===== config.mk =====
export PLATFORM = ihp-sg13g2
export DESIGN_NAME = bd_sequencer
export DESIGN_NICKNAME = d
export VERILOG_FILES = /design/src/rtl/bd_sequencer.sv
export SDC_FILE = /design/constraint.sdc
export NUM_CORES = 1
export LEC_CHECK = 0
export ABC_AREA = 1
export BUFFER_PORTS_ARGS = -buffer_cell sg13g2_buf_2
export CAP_MARGIN = 10
export CORE_MARGIN = 20
export CORE_UTILIZATION = 48
export DETAILED_ROUTE_END_ITERATION = 16
export PLACE_DENSITY = 0.84
export SKIP_CTS_REPAIR_TIMING = 1
export SYNTH_ARGS = -nofsm -noshare
export SYNTH_HDL_FRONTEND = slang
export SYNTH_SLANG_ARGS = --single-unit

===== constraint.sdc =====
create_clock -name fclk -period 1.07 [get_ports fclk]
set_input_delay 0.107 -clock fclk [delete_from_list [all_inputs] [get_ports fclk]]
set_output_delay 0.107 -clock fclk [all_outputs]
set_load 0.02 [all_outputs]

===== src/rtl/bd_sequencer.sv =====
// Shared 8-bit bus sequencer: round-robin arbitration between a W5300 and an SL811 requester,
// producing registered chip-select, address and strobe timing (setup / strobe / hold / done).
module bd_sequencer #(
  parameter int T_SETUP  = 1,
  parameter int T_STROBE = 4,
  parameter int T_HOLD   = 2
) (
  input  logic       fclk,
  input  logic       rst_n,
  input  logic       w_req,
  input  logic       w_rnw,
  input  logic [9:0] w_addr,
  input  logic [7:0] w_wdata,
  output logic       w_ack,
  output logic [7:0] w_rdata,
  input  logic       s_req,
  input  logic       s_rnw,
  input  logic       s_a0,
  input  logic [7:0] s_wdata,
  output logic       s_ack,
  output logic [7:0] s_rdata,
  input  logic [7:0] bd_in,
  output logic [7:0] bd_out,
  output logic       bd_oe,
  output logic       brd_n,
  output logic       bwr_n,
  output logic       w5300_cs_n,
  output logic [9:0] w5300_addr,
  output logic       sl811_cs_n,
  output logic       sl811_a0,
  output logic       busy
);

  localparam int TS = (T_SETUP  < 1) ? 1 : T_SETUP;
  localparam int TB = (T_STROBE < 1) ? 1 : T_STROBE;
  localparam int TH = (T_HOLD   < 1) ? 1 : T_HOLD;
  localparam logic [2:0] TS_LAST = 3'(TS - 1);
  localparam logic [2:0] TB_LAST = 3'(TB - 1);
  localparam logic [2:0] TH_LAST = 3'(TH - 1);

  typedef enum logic [2:0] {IDLE, SETUP, STROBE, HOLD, DONE} state_t;

  state_t     state, state_nxt;
  logic [2:0] cnt, cnt_nxt;
  logic       last_s;       // 1 = SL811 was granted last
  logic       sel_w;        // 1 = current transaction belongs to the W5300
  logic       rnw;
  logic [7:0] wdata;

  logic       grant, win_w;
  logic       sel_w_nxt, rnw_nxt, active_nxt;
  logic [7:0] wdata_nxt;

  always_comb begin
    state_nxt = state;
    cnt_nxt   = cnt;
    grant     = 1'b0;
    win_w     = 1'b0;
    case (state)
      IDLE: begin
        if (w_req || s_req) begin
          grant     = 1'b1;
          win_w     = w_req && (!s_req || last_s);
          state_nxt = SETUP;
          cnt_nxt   = 3'd0;
        end
      end
      SETUP: begin
        if (cnt == TS_LAST) begin
          state_nxt = STROBE;
          cnt_nxt   = 3'd0;
        end else begin
          cnt_nxt = cnt + 3'd1;
        end
      end
      STROBE: begin
        if (cnt == TB_LAST) begin
          state_nxt = HOLD;
          cnt_nxt   = 3'd0;
        end else begin
          cnt_nxt = cnt + 3'd1;
        end
      end
      HOLD: begin
        if (cnt == TH_LAST) begin
          state_nxt = DONE;
          cnt_nxt   = 3'd0;
        end else begin
          cnt_nxt = cnt + 3'd1;
        end
      end
      DONE:    state_nxt = IDLE;
      default: state_nxt = IDLE;
    endcase

    // Outputs are registered from next-state values so they change on the grant edge itself.
    sel_w_nxt  = grant ? win_w : sel_w;
    rnw_nxt    = grant ? (win_w ? w_rnw : s_rnw) : rnw;
    wdata_nxt  = grant ? (win_w ? w_wdata : s_wdata) : wdata;
    active_nxt = (state_nxt == SETUP) || (state_nxt == STROBE) || (state_nxt == HOLD);
  end

  always_ff @(posedge fclk or negedge rst_n) begin
    if (!rst_n) begin
      state      <= IDLE;
      cnt        <= 3'd0;
      last_s     <= 1'b1;
      sel_w      <= 1'b0;
      rnw        <= 1'b0;
      wdata      <= 8'h00;
      w5300_cs_n <= 1'b1;
      sl811_cs_n <= 1'b1;
      brd_n      <= 1'b1;
      bwr_n      <= 1'b1;
      bd_oe      <= 1'b0;
      bd_out     <= 8'h00;
      w_ack      <= 1'b0;
      s_ack      <= 1'b0;
      busy       <= 1'b0;
      w5300_addr <= 10'h000;
      sl811_a0   <= 1'b0;
      w_rdata    <= 8'h00;
      s_rdata    <= 8'h00;
    end else begin
      state      <= state_nxt;
      cnt        <= cnt_nxt;
      sel_w      <= sel_w_nxt;
      rnw        <= rnw_nxt;
      wdata      <= wdata_nxt;
      if (grant) last_s <= !win_w;
      w5300_cs_n <= !(active_nxt && sel_w_nxt);
      sl811_cs_n <= !(active_nxt && !sel_w_nxt);
      brd_n      <= !((state_nxt == STROBE) && rnw_nxt);
      bwr_n      <= !((state_nxt == STROBE) && !rnw_nxt);
      bd_oe      <= active_nxt && !rnw_nxt;
      bd_out     <= (active_nxt && !rnw_nxt) ? wdata_nxt : 8'h00;
      w_ack      <= (state_nxt == DONE) && sel_w_nxt;
      s_ack      <= (state_nxt == DONE) && !sel_w_nxt;
      busy       <= (state_nxt != IDLE);
      if (grant && win_w)  w5300_addr <= w_addr;
      if (grant && !win_w) sl811_a0   <= s_a0;
      // Capture on the edge that ends the strobe, i.e. the edge brd_n rises.
      if ((state == STROBE) && (state_nxt == HOLD) && rnw) begin
        if (sel_w) w_rdata <= bd_in;
        else       s_rdata <= bd_in;
      end
    end
  end

endmodule


===== ihp-sg13g2_excerpts/config.mk =====
# Some lines of ihp-sg13g2/config.mk
# A value set with ?= is a default, which the design's own settings replace.
export DONT_USE_CELLS += \
sg13g2_lgcp_1 \
sg13g2_sighold \
sg13g2_slgcp_1 \
sg13g2_dfrbp_2
export IO_PLACER_V ?= Metal2
export IO_PLACER_H ?= Metal3
export CORE_MARGIN ?= 17.5
export PLACE_DENSITY ?= 0.65
export MIN_ROUTING_LAYER    ?= Metal2
export MAX_ROUTING_LAYER    ?= Metal5

===== ihp-sg13g2_excerpts/tech.lef =====
# Some lines of ihp-sg13g2/lef/sg13g2_tech.lef
LAYER Metal1
  TYPE ROUTING ;
  DIRECTION HORIZONTAL ;
  PITCH 0.42 ;
  WIDTH 0.16 ;
END Metal1
LAYER Metal2
  TYPE ROUTING ;
  DIRECTION VERTICAL ;
  PITCH 0.48 ;
  WIDTH 0.20 ;
END Metal2
LAYER Metal3
  TYPE ROUTING ;
  DIRECTION HORIZONTAL ;
  PITCH 0.42 ;
  WIDTH 0.20 ;
END Metal3
LAYER Metal4
  TYPE ROUTING ;
  DIRECTION VERTICAL ;
  PITCH 0.48 ;
  WIDTH 0.20 ;
END Metal4
LAYER Metal5
  TYPE ROUTING ;
  DIRECTION HORIZONTAL ;
  PITCH 0.42 ;
  WIDTH 0.20 ;
END Metal5
# Some lines of ihp-sg13g2/lef/sg13g2_stdcell.lef
SITE CoreSite
  CLASS CORE ;
  SIZE 0.48 BY 3.78 ;
END CoreSite

===== ihp-sg13g2_excerpts/setRC.tcl =====
# Some lines of ihp-sg13g2/setRC.tcl
# kohm/um and pF/um, for estimates until the routed wires are extracted.
set_layer_rc -layer Metal2 -resistance 2.53519E-03 -capacitance 1.69121E-04
set_layer_rc -layer Metal3 -resistance 1.54329E-03 -capacitance 1.82832E-04
set_layer_rc -layer Metal4 -resistance 6.31424E-04 -capacitance 1.66454E-04
set_layer_rc -layer Metal5 -resistance 6.84051E-04 -capacitance 8.57431E-05
set_wire_rc -signal -resistance 2.07259E-03 -capacitance 1.73072E-04
set_wire_rc -clock -resistance 2.48603E-03 -capacitance 1.44812E-04

===== ihp-sg13g2_excerpts/cells.lib =====
/* Parts of the Liberty data used for synthesis and timing (excerpt, values as in the source).
   Cells: for some kinds of gate, the type with the most total area after synthesis of run 1. It
   also covers part of the worst setup path after synthesis of run 1. Some of that path's arcs have
   their delay table, in full. The other tables are samples, cut to their first index points. Other
   cells, attributes and tables are omitted. */
/* ihp-sg13g2/lib/sg13g2_stdcell_typ_1p20V_25C.lib */
library (sg13g2_stdcell_typ_1p20V_25C) {
  delay_model : table_lookup;
  capacitive_load_unit (1,pf);
  leakage_power_unit : "1pW";
  time_unit : "1ns";
  voltage_unit : "1V";
  nom_temperature : 25;
  nom_voltage : 1.2;
  operating_conditions (sg13g2_stdcell_typ_1p20V_25C) {
    process : 1;
    temperature : 25;
    voltage : 1.2;
  }
  lu_table_template (TIMING_DELAY_7x7ds1) {
    variable_1 : input_net_transition;
    variable_2 : total_output_net_capacitance;
  }
  power_lut_template (passive_POWER_7x1ds1) {
    variable_1 : input_transition_time;
  }
  cell (sg13g2_dfrbpq_1) {
    area : 48.9888;
    cell_leakage_power : 510.516;
    pin (Q) {
      direction : "output";
      function : "IQ";
      timing () {
        related_pin : "CLK";
        timing_sense : non_unate;
        timing_type : rising_edge;
        cell_rise (TIMING_DELAY_7x7ds1) {
          index_1 ("0.0186, 0.0966, 0.174, 0.3294, 0.6408, 1.263, 2.5074");
          index_2 ("0.001, 0.0234, 0.039, 0.0648, 0.108, 0.18, 0.3");
          values ( \
            "0.156312, 0.221556, 0.264872, 0.336742, 0.456284, 0.655461, 0.98727", \
            "0.193883, 0.259702, 0.303134, 0.374646, 0.494267, 0.693571, 1.02603", \
            "0.219552, 0.28525, 0.328671, 0.400172, 0.519756, 0.718981, 1.05283", \
            "0.258003, 0.323679, 0.367198, 0.438686, 0.558207, 0.75734, 1.0894", \
            "0.313349, 0.378983, 0.422406, 0.494019, 0.613563, 0.812697, 1.14462", \
            "0.389671, 0.455303, 0.498808, 0.570266, 0.689911, 0.889149, 1.22102", \
            "0.492522, 0.55849, 0.601935, 0.673454, 0.793027, 0.992345, 1.32417" \
          );
        }
      }
    }
    pin (CLK) {
      direction : "input";
      capacitance : 0.00276968;
      internal_power () {
        rise_power (passive_POWER_7x1ds1) {
          index_1 ("0.0186, 0.0966");
          values ( \
            "0.0110468, 0.0106605" \
          );
        }
      }
    }
    pin (D) {
      direction : "input";
      capacitance : 0.00141962;
    }
    pin (RESET_B) {
      direction : "input";
      capacitance : 0.00508666;
    }
    ff (IQ,IQN) {
      clear : "RESET_B'";
      clocked_on : "CLK";
      next_state : "D";
    }
  }
  cell (sg13g2_mux2_1) {
    area : 18.144;
    cell_leakage_power : 246.339;
    pin (X) {
      direction : "output";
      function : "(!S*A0)+(S*A1)";
    }
    pin (A0) {
      direction : "input";
      capacitance : 0.00278055;
    }
    pin (A1) {
      direction : "input";
      capacitance : 0.00288461;
    }
    pin (S) {
      direction : "input";
      capacitance : 0.00505031;
    }
  }
  cell (sg13g2_nand2_1) {
    area : 7.2576;
    cell_leakage_power : 81.2456;
    pin (Y) {
      direction : "output";
      function : "!(A*B)";
    }
    pin (A) {
      direction : "input";
      capacitance : 0.00288593;
    }
    pin (B) {
      direction : "input";
      capacitance : 0.00297812;
    }
  }
  cell (sg13g2_nor2b_1) {
    area : 9.072;
    pin (Y) {
      direction : "output";
      function : "!(A+!B_N)";
      timing () {
        related_pin : "A";
        timing_sense : negative_unate;
        timing_type : combinational;
        cell_rise (TIMING_DELAY_7x7ds1) {
          index_1 ("0.0186, 0.0966, 0.174, 0.3294, 0.6408, 1.263, 2.5074");
          index_2 ("0.001, 0.0234, 0.039, 0.0648, 0.108, 0.18, 0.3");
          values ( \
            "0.035322, 0.168088, 0.258256, 0.406608, 0.655046, 1.06863, 1.75833", \
            "0.0582541, 0.20336, 0.293643, 0.442558, 0.691437, 1.1055, 1.79641", \
            "0.0706163, 0.236802, 0.328509, 0.477004, 0.725775, 1.13966, 1.83025", \
            "0.0874777, 0.29499, 0.396034, 0.549591, 0.798989, 1.21307, 1.90281", \
            "0.110197, 0.382883, 0.507566, 0.682776, 0.945476, 1.363, 2.05223", \
            "0.139934, 0.503086, 0.664438, 0.88547, 1.19399, 1.64713, 2.34657", \
            "0.178388, 0.659803, 0.878622, 1.17002, 1.56731, 2.11396, 2.89765" \
          );
        }
      }
    }
    pin (A) {
      direction : "input";
      capacitance : 0.00292348;
    }
    pin (B_N) {
      direction : "input";
      capacitance : 0.00226593;
    }
  }
  cell (sg13g2_o21ai_1) {
    area : 9.072;
    cell_leakage_power : 126.64;
    pin (Y) {
      direction : "output";
      function : "!((A1+A2)*B1)";
    }
    pin (A1) {
      direction : "input";
      capacitance : 0.00337155;
    }
    pin (A2) {
      direction : "input";
      capacitance : 0.0033406;
    }
    pin (B1) {
      direction : "input";
      capacitance : 0.00320963;
    }
  }
}

The excerpt's cells in the synthesized netlist of run 1
{"cell": "dfrbpq_1", "n": 60, "total_area_um2": 2939.3}
{"cell": "nand2_1", "n": 50, "total_area_um2": 362.9}
{"cell": "mux2_1", "n": 11, "total_area_um2": 199.6}
{"cell": "o21ai_1", "n": 19, "total_area_um2": 172.4}
{"cell": "nor2b_1", "n": 11, "total_area_um2": 99.8}
{"cell": "other types (17)", "n": 83, "total_area_um2": 698.5}
{"cell": "total", "n": 234, "total_area_um2": 4472.4}

Cell delays on the worst setup path before layout of run 1
Ideal clock, no wire load.
{"block": "synth_path_start", "path_kind": "reg-to-reg", "launch_clock_arrival_ns": 0.0000}
{"cell": "dfrbpq_1", "arc": "CLK->Q", "edge_in_out": "rise->rise", "input_slew_ns": 0.0000, "load_pF": 0.0263, "arc_delay_ns": 0.2204}
{"cell": "inv_4", "arc": "A->Y", "edge_in_out": "rise->fall", "input_slew_ns": 0.1146, "load_pF": 0.0114, "arc_delay_ns": 0.0442}
{"cell": "nor3_2", "arc": "C->Y", "edge_in_out": "fall->rise", "input_slew_ns": 0.0304, "load_pF": 0.0053, "arc_delay_ns": 0.0693}
{"cell": "nor2_1", "arc": "B->Y", "edge_in_out": "rise->fall", "input_slew_ns": 0.0748, "load_pF": 0.0059, "arc_delay_ns": 0.0526}
{"cell": "nor2b_1", "arc": "A->Y", "edge_in_out": "fall->rise", "input_slew_ns": 0.0363, "load_pF": 0.0086, "arc_delay_ns": 0.0866}
{"cell": "nand2_2", "arc": "A->Y", "edge_in_out": "rise->fall", "input_slew_ns": 0.0915, "load_pF": 0.0101, "arc_delay_ns": 0.0712}
{"cell": "nor2_2", "arc": "A->Y", "edge_in_out": "fall->rise", "input_slew_ns": 0.0545, "load_pF": 0.0199, "arc_delay_ns": 0.1094}
{"cell": "nand2b_2", "arc": "A_N->Y", "edge_in_out": "rise->rise", "input_slew_ns": 0.1018, "load_pF": 0.0297, "arc_delay_ns": 0.1524}
{"cell": "nor2b_1", "arc": "A->Y", "edge_in_out": "rise->fall", "input_slew_ns": 0.0793, "load_pF": 0.0014, "arc_delay_ns": 0.0398}
{"block": "synth_capture", "arrival_ns": 0.8457, "required_ns": 0.9507, "path_slack_ns": 0.1049}

==> impl_results.md, run 1 <==
- Avg WL per Cell: 27.1 um
- CTS Sinks: 60
- Headroom to the max-slew limit: 92.8%
- Final TNS setup: -0.124 ns
- Final Hold Fails: 0
- Slew @ Worst Pin: between 0.15 and 0.2 ns
- Clk buf depth: 2
- Setup violators final: 7
- Clock Skews: 0.00307 ns
- Number of vias per cell: 5.52
- Die X: 137 um
- Gpl congestion: 0.537
- Top post-synthesis cells by area: dfrbpq_1, nand2_1, mux2_1, o21ai_1, inv_1
- Router iterations before antenna repair: 4
- Tapcells: 0
- Post-synthesis mux area share: 4.46%
- Mapped cell area: 4470 um^2
- Startpoint Class: flip-flop
- Post-synthesis register bit count: 60
- Final Slew Violations: 0
- Die ar.: 18600 um^2
- GRT Util Overall: 6.75%
- CP Class: reg2reg
- Net count after synthesis: roughly 280
- Nets: 447
- Largest family of logic cells by synthesized area: simple AND/OR/NAND/NOR gates
- Xor and xnor area share after synthesis: 0%
- Vias in the first global route: 2008
- Leakage power: around 200 nW
- R2R Path End: bd_out[4]
- Critical Path RT: 1.27 ns
- Hold Crit Depth: 3
- DIE HEIGHT: 137 um
- Cells after Synth: 234
- Core Util, Final: about 75%
- Mean post-synth cell area: between 15 and 20 um^2
- Worst setup EP type: flip-flop
- Filler instances: 338
- Area share of the largest cell type after synthesis: 65.7%
- CTS root buf: buf_4
- Starting density of the core: 51.4%
- Largest net degree at the start of global routing: 17
- Power Density: 1430 nW/um^2
- Unrepaired setup endpoints after global routing: yes
- Post-route Metal2 wirelength: 6020 um
- Final HPWL DP: ~7400 um
- Status: complete, but fails checks
- Worst min path class: in2reg
- # rows: 24
- Simple-Gate Fraction of Synth Area: 19.4%
- Post-synth top area cell: dfrbpq_1
- Metal4 wire len: about 560 um
- Failing checks: max-fanout violations, negative setup slack
- Worst Path Max Fanout: 6
- Compound-gate portion of the synthesized area: 5.27%
- First-pass GRT wire length: 13500 um
- Reg2Reg Depth: 9
- CTS tree: done
- Final worst-path cycle share: 102%
- DRT Wirelength: 11000 um
- Worst-path clk slew: ~0.030 ns
- Area growth, synth to finish: 45.1%
- Min-delay src: s_wdata[1]
- Worst vdd ir: 32.9 mV
- Synth cell types: 22
- Maxcap violations: 0
- Iter 0 DRT Violations: 130
- Clk Latency, worst-skew pair: around 0.32 ns
- R2R Setup Slk: -0.03 ns
- Initial antenna violation count: 0
- WP data arrival: 1.30 ns
- Share of layout cells above drive strength 1: 35.5%
- Gr ovfl total: 0
- Drt drc: 0
- Metal3 Wirelength: roughly 4500 um
- Diodes inserted: 0
- Max-fanout violation count: 1
- Post-route insts no fill: 408
- Worst hold endpoint: wdata[1]
- Top Ports: 84
- Num CTS Buffers: 17
- Yosys warning total: 1
- Final Worst Setup Slack: -0.0264 ns
- H-tree depth: 4
- Placeable Area: approximately 8700 um^2
- Fin crit period: between 1 and 1.5 ns
- Max Clock Freq: 0.912 GHz
- R2r startpoint: cnt[0]
- Seq/Total Area, Yosys: approximately two thirds
- Placed insts: 345
- Via Count: 2251
- PortBufs: 83
- ANT nets after route: 0
==> synthesized netlist by cell type <==
cell type	instances
buf_4	3
a21oi_1	3
nor2b_2	1
o21ai_1	19
nand2b_1	4
nand3_1	14
nor2_1	14
nor3_2	2
nor2b_1	11
nand3b_1	1
a21oi_2	1
nand2_2	2
inv_4	1
buf_2	3
mux2_1	11
nand2b_2	1
dfrbpq_1	60
nor2_2	4
inv_2	2
inv_1	25
nand2_1	50
a22oi_1	2
==> final cells by class <==
cell class / instances / area [um^2] / share of cell area, %
clock buffers: 17 / 392 / 6.04
clock inverters: 4 / 21.8 / 0.336
repair buffers: 159 / 1620 / 25.0
flip-flops and latches: 60 / 2950 / 45.5
inverters: 28 / 165 / 2.54
multi-input cells: 140 / 1340 / 20.6
==> logic make-up after synthesis <==
kind of cell / Yosys count
muxes: 11
AOI/OAI and AO/OA: 25
buffers and inverters: 34
DFF: 60
and+or+nand+nor: 104
==> layer usage <==
metal / up-vias / share of wire [%] / global-route usage [%]
Metal1: 1135 / - / -
Metal2: 1033 / 55 / 16.5
Metal3: 83 / 40 / 11.1
Metal4: 0 / 5.0 / 0
Metal5: - / 0 / 0
==> critical path: stages (launching register included) <==
cell,delay (ns)
dfrbpq_2,0.22
inv_4,0.04
nor3_2,0.11
nor2_2,0.08
nor2_2,0.08
nand2_2,0.07
nor2_2,0.10
nand2b_2,0.13
buf_4,0.11
nor2b_1,0.04
==> layout by cell type (no fill, tap or decap), drive strengths merged <==
cell type    count
nor2b           12
nor3             2
inv             32
dlygate4sd3     27
nand3           14
mux2            11
o21ai           19
a22oi            2
nand2b           5
a21oi            4
buf            149
dfrbpq          60
nor2            18
nand2           52
nand3b           1
==> state kept, by name (all words and copies together) (netlist names), 3 cells and up <==
register    cells
w5300_addr     10
w_rdata         8
wdata           8
bd_out          8
s_rdata         8
state           3
cnt             3
==> where the power goes <==
group          internal, mW  switching, mW
logic                  1.35           1.55
registers              4.28          0.323
clock network          1.13          0.617
==> stage by stage <==
stage               power, mW  hold slack (ns)  setup WS [ns]  cell area (um^2)
finish                   9.25           0.0130        -0.0264              6490
detailed placement       7.05            0.281        -0.0241              5440
global route             9.67         -0.00812         -0.107              6490
CTS                      8.81          -0.0349        -0.0408              5850
global placement         6.93            0.276        0.00477              5440
floorplan                6.00            0.204          0.105              4470
==> worst max path at each step <==
stage / startpoint / to / slack [ns] / cells past startpoint
after global placement: cnt[0] / w_rdata[0] / 0.005 / 5
after floorplan: cnt[0] / bd_out[0] / 0.10 / 8
final: cnt[0] / bd_out[4] / -0.03 / 9
after detailed placement: cnt[0] / w_rdata[0] / -0.02 / 5
after global routing: state[2] / bd_out[4] / -0.11 / 9
after CTS: cnt[0] / bd_out[4] / -0.04 / 8
Power figures use the tool's default switching activity.
==> run 2, diff against run 1 <==
- CTS_BUF_LIST: not set -> sg13g2_buf_8 sg13g2_buf_16
==> run 2 against run 1 <==
Effect of this change:
- the flow still finishes with violations (max-fanout violations, negative setup slack)
- power grew 14%
- worst hold slack better by 0.0049 ns
- count of clock-buffer cells in the layout stayed put
- maximum frequency is 2.1% higher
- combinational power is essentially flat
- via count decreased by 5.8%
- sequential power barely moved
- clock power grew 74%
- die area did not move
- critical path type unchanged
==> impl_results.md, run 2 (synthesis results as in run 1) <==
- Status: complete, but fails checks (unchanged)
- Failing checks: max-fanout violations, negative setup slack (unchanged)
- Via Count: 2121 (was 2251)
- Setup violators final: 3 (was 7)
- Final TNS setup: -0.00562 ns (was -0.124 ns)
- Max FFs per register: 10 (unchanged)
- Die ar.: 18600 um^2 (unchanged)
- Post-route insts no fill: 386 (was 408)
- Num CTS Buffers: 17 (unchanged)
- Area growth, synth to finish: 45.2% (was 45.1%)
- Headroom to the max-slew limit: 93.2% (was 92.8%)
- Initial antenna violation count: 0 (unchanged)
- Worst setup EP type: flip-flop (unchanged)
- Worst min path class: in2reg (unchanged)
- Share of layout cells above drive strength 1: 37.8% (was 35.5%)
- Critical Path RT: 1.23 ns (was 1.27 ns)
- CP Class: reg2reg (unchanged)
- Drt drc: 0 (unchanged)
- Placed insts: 345 (unchanged)
- Diodes inserted: 0 (unchanged)
- PortBufs: 83 (unchanged)
- DRT Wirelength: 10400 um (was 11000 um)
- Power Density: 1630 nW/um^2 (was 1430 nW/um^2)
- Worst-path clk slew: 0.03 ns (about the same)
- Vias in the first global route: 2064 (was 2008)
- Fin Hold WS: 0.0180 ns (was 0.0130 ns)
- CTS root buf: buf_8 (was buf_4)
- Max Clock Freq: 0.931 GHz (was 0.912 GHz)
- Gr ovfl total: 0 (unchanged)
- Worst Path Max Fanout: 6 (unchanged)
- Slew @ Worst Pin: 0.172 ns (was 0.180 ns)
- CTS tree: done (unchanged)
- Area of the multi-input gates: 1340 um^2 (about the same)
- Clk Latency, worst-skew pair: 0.29 ns (was 0.32 ns)
- Maxcap violations: 0 (unchanged)
- GRT Util Overall: 7.17% (was 6.75%)
- Fin crit period: 1.07 ns (was 1.10 ns)
- Startpoint Class: flip-flop (unchanged)
- Register area: 2950 um^2 (about the same)
- ANT nets after route: 0 (unchanged)
- Clock Skews: 0.0102 ns (was 0.00307 ns)
- Final Worst Setup Slack: -0.00395 ns (was -0.0264 ns)
- Max-fanout violation count: 1 (unchanged)
- Router iterations before antenna repair: 4 (unchanged)
- Leakage power: 207 nW (was 203 nW)
- Top Ports: 84 (unchanged)
- First-pass GRT wire length: 14100 um (was 13500 um)
- Most flop-heavy register: w5300_addr (unchanged)
- Worst vdd ir: 14.4 mV (was 32.9 mV)
- Iter 0 DRT Violations: 142 (was 130)
- H-tree depth: 4 (unchanged)
- Final Hold Fails: 0 (unchanged)
- Largest net degree at the start of global routing: 17 (unchanged)
- Pwr Total: 10.6 mW (was 9.25 mW)
- Filler instances: 327 (was 338)
- Nets: 425 (was 447)
- Avg WL per Cell: 27.0 um (was 27.1 um)
- CTS Sinks: 60 (unchanged)
- Clk buf depth: 2 (unchanged)
- Final worst-path cycle share: 100% (was 102%)
- Unrepaired setup endpoints after global routing: yes (unchanged)
- Number of vias per cell: 5.49 (was 5.52)
- Die X: 137 um (unchanged)
- Starting density of the core: 51.4% (unchanged)
- Post-placement setup slack: -0.0241 ns (unchanged)
- DIE HEIGHT: 137 um (unchanged)
- Final HPWL DP: 7370 um (unchanged)
- Placeable Area: 8710 um^2 (unchanged)
- Final Slew Violations: 0 (unchanged)
- Most frequent cells in the layout: buf_2, dfrbpq_1, nand2_1, buf_1, inv_1 (unchanged)
- # rows: 24 (unchanged)
- Tapcells: 0 (unchanged)
- WP data arrival: 1.24 ns (was 1.30 ns)
- Commonest non-fill, non-tap cell in the layout: buf_2 (unchanged)
- Gpl congestion: 0.537 (unchanged)
[run 2: cell count changes in the layout (fill, tap and decap cells not counted)]
cell / change
nand2_2: +1
dlygate4sd3_1: -24
buf_8: -13
nor2b_2: +1
buf_4: -2
nand2_1: -1
nor2b_1: -1
nor2_2: -1
buf_16: +16
dfrbpq_2: -1
nor2_1: +1
buf_1: +1
dfrbpq_1: +1
[run 2: worst paths after layout]
check	start	depth (start not counted)	end	slack [ns]
max in group asynchronous	rst_n	3	s_rdata[4]	0.62
worst min-delay path	w_addr[5]	2	w5300_addr[5]	0.02
worst max register to register	state[1]	9	bd_out[6]	-0.004
worst min register to register	w_rdata[7]	2	w_rdata[7]	0.29
min in group asynchronous	rst_n	1	sl811_cs_n	0.04
worst max-delay path	state[1]	9	bd_out[6]	-0.004
[run 2: worst max-delay path, stage by stage, from the launching register on]
cell      delay [ns]
dfrbpq_2        0.20
buf_8           0.07
nand3_1         0.11
nor2_2          0.11
nor2_2          0.06
nand2_2         0.05
nor2_2          0.05
nand2b_2        0.14
buf_8           0.11
nor2b_1         0.05
[run 2: final cells by class]
cell class,instances,area share (%)
sequential,60,45.4
timing repair buffer,137,19.6
inverter,28,2.54
clock buffer,17,11.5
clock inverter,4,0.335
multi-input combinational,140,20.6
[run 2: power by group]
group	switching (mW)	total, mW	internal (mW)
Combinational	1.55	2.93	1.38
Sequential	0.317	4.60	4.28
Clock	0.810	3.05	2.24
Total	2.68	10.6	7.91
[run 2: metal layers]
layer	part of all wire (%)	wire, um	GRT usage (%)	up-vias
Metal1	-	-	-	1092
Metal2	54	5610	17.9	970
Metal3	43	4440	11.5	59
Metal4	3.6	370	0.0513	0
Metal5	0	0	0	-
[run 2: metrics by stage]
step	utilization, %	cell area, um^2
2_1_floorplan	-	4470
3_3_place_gp	62.5	5440
3_5_place_dp	62.5	5440
4_1_cts	71.3	6210
5_1_grt	74.6	6500
6_report	74.6	6500
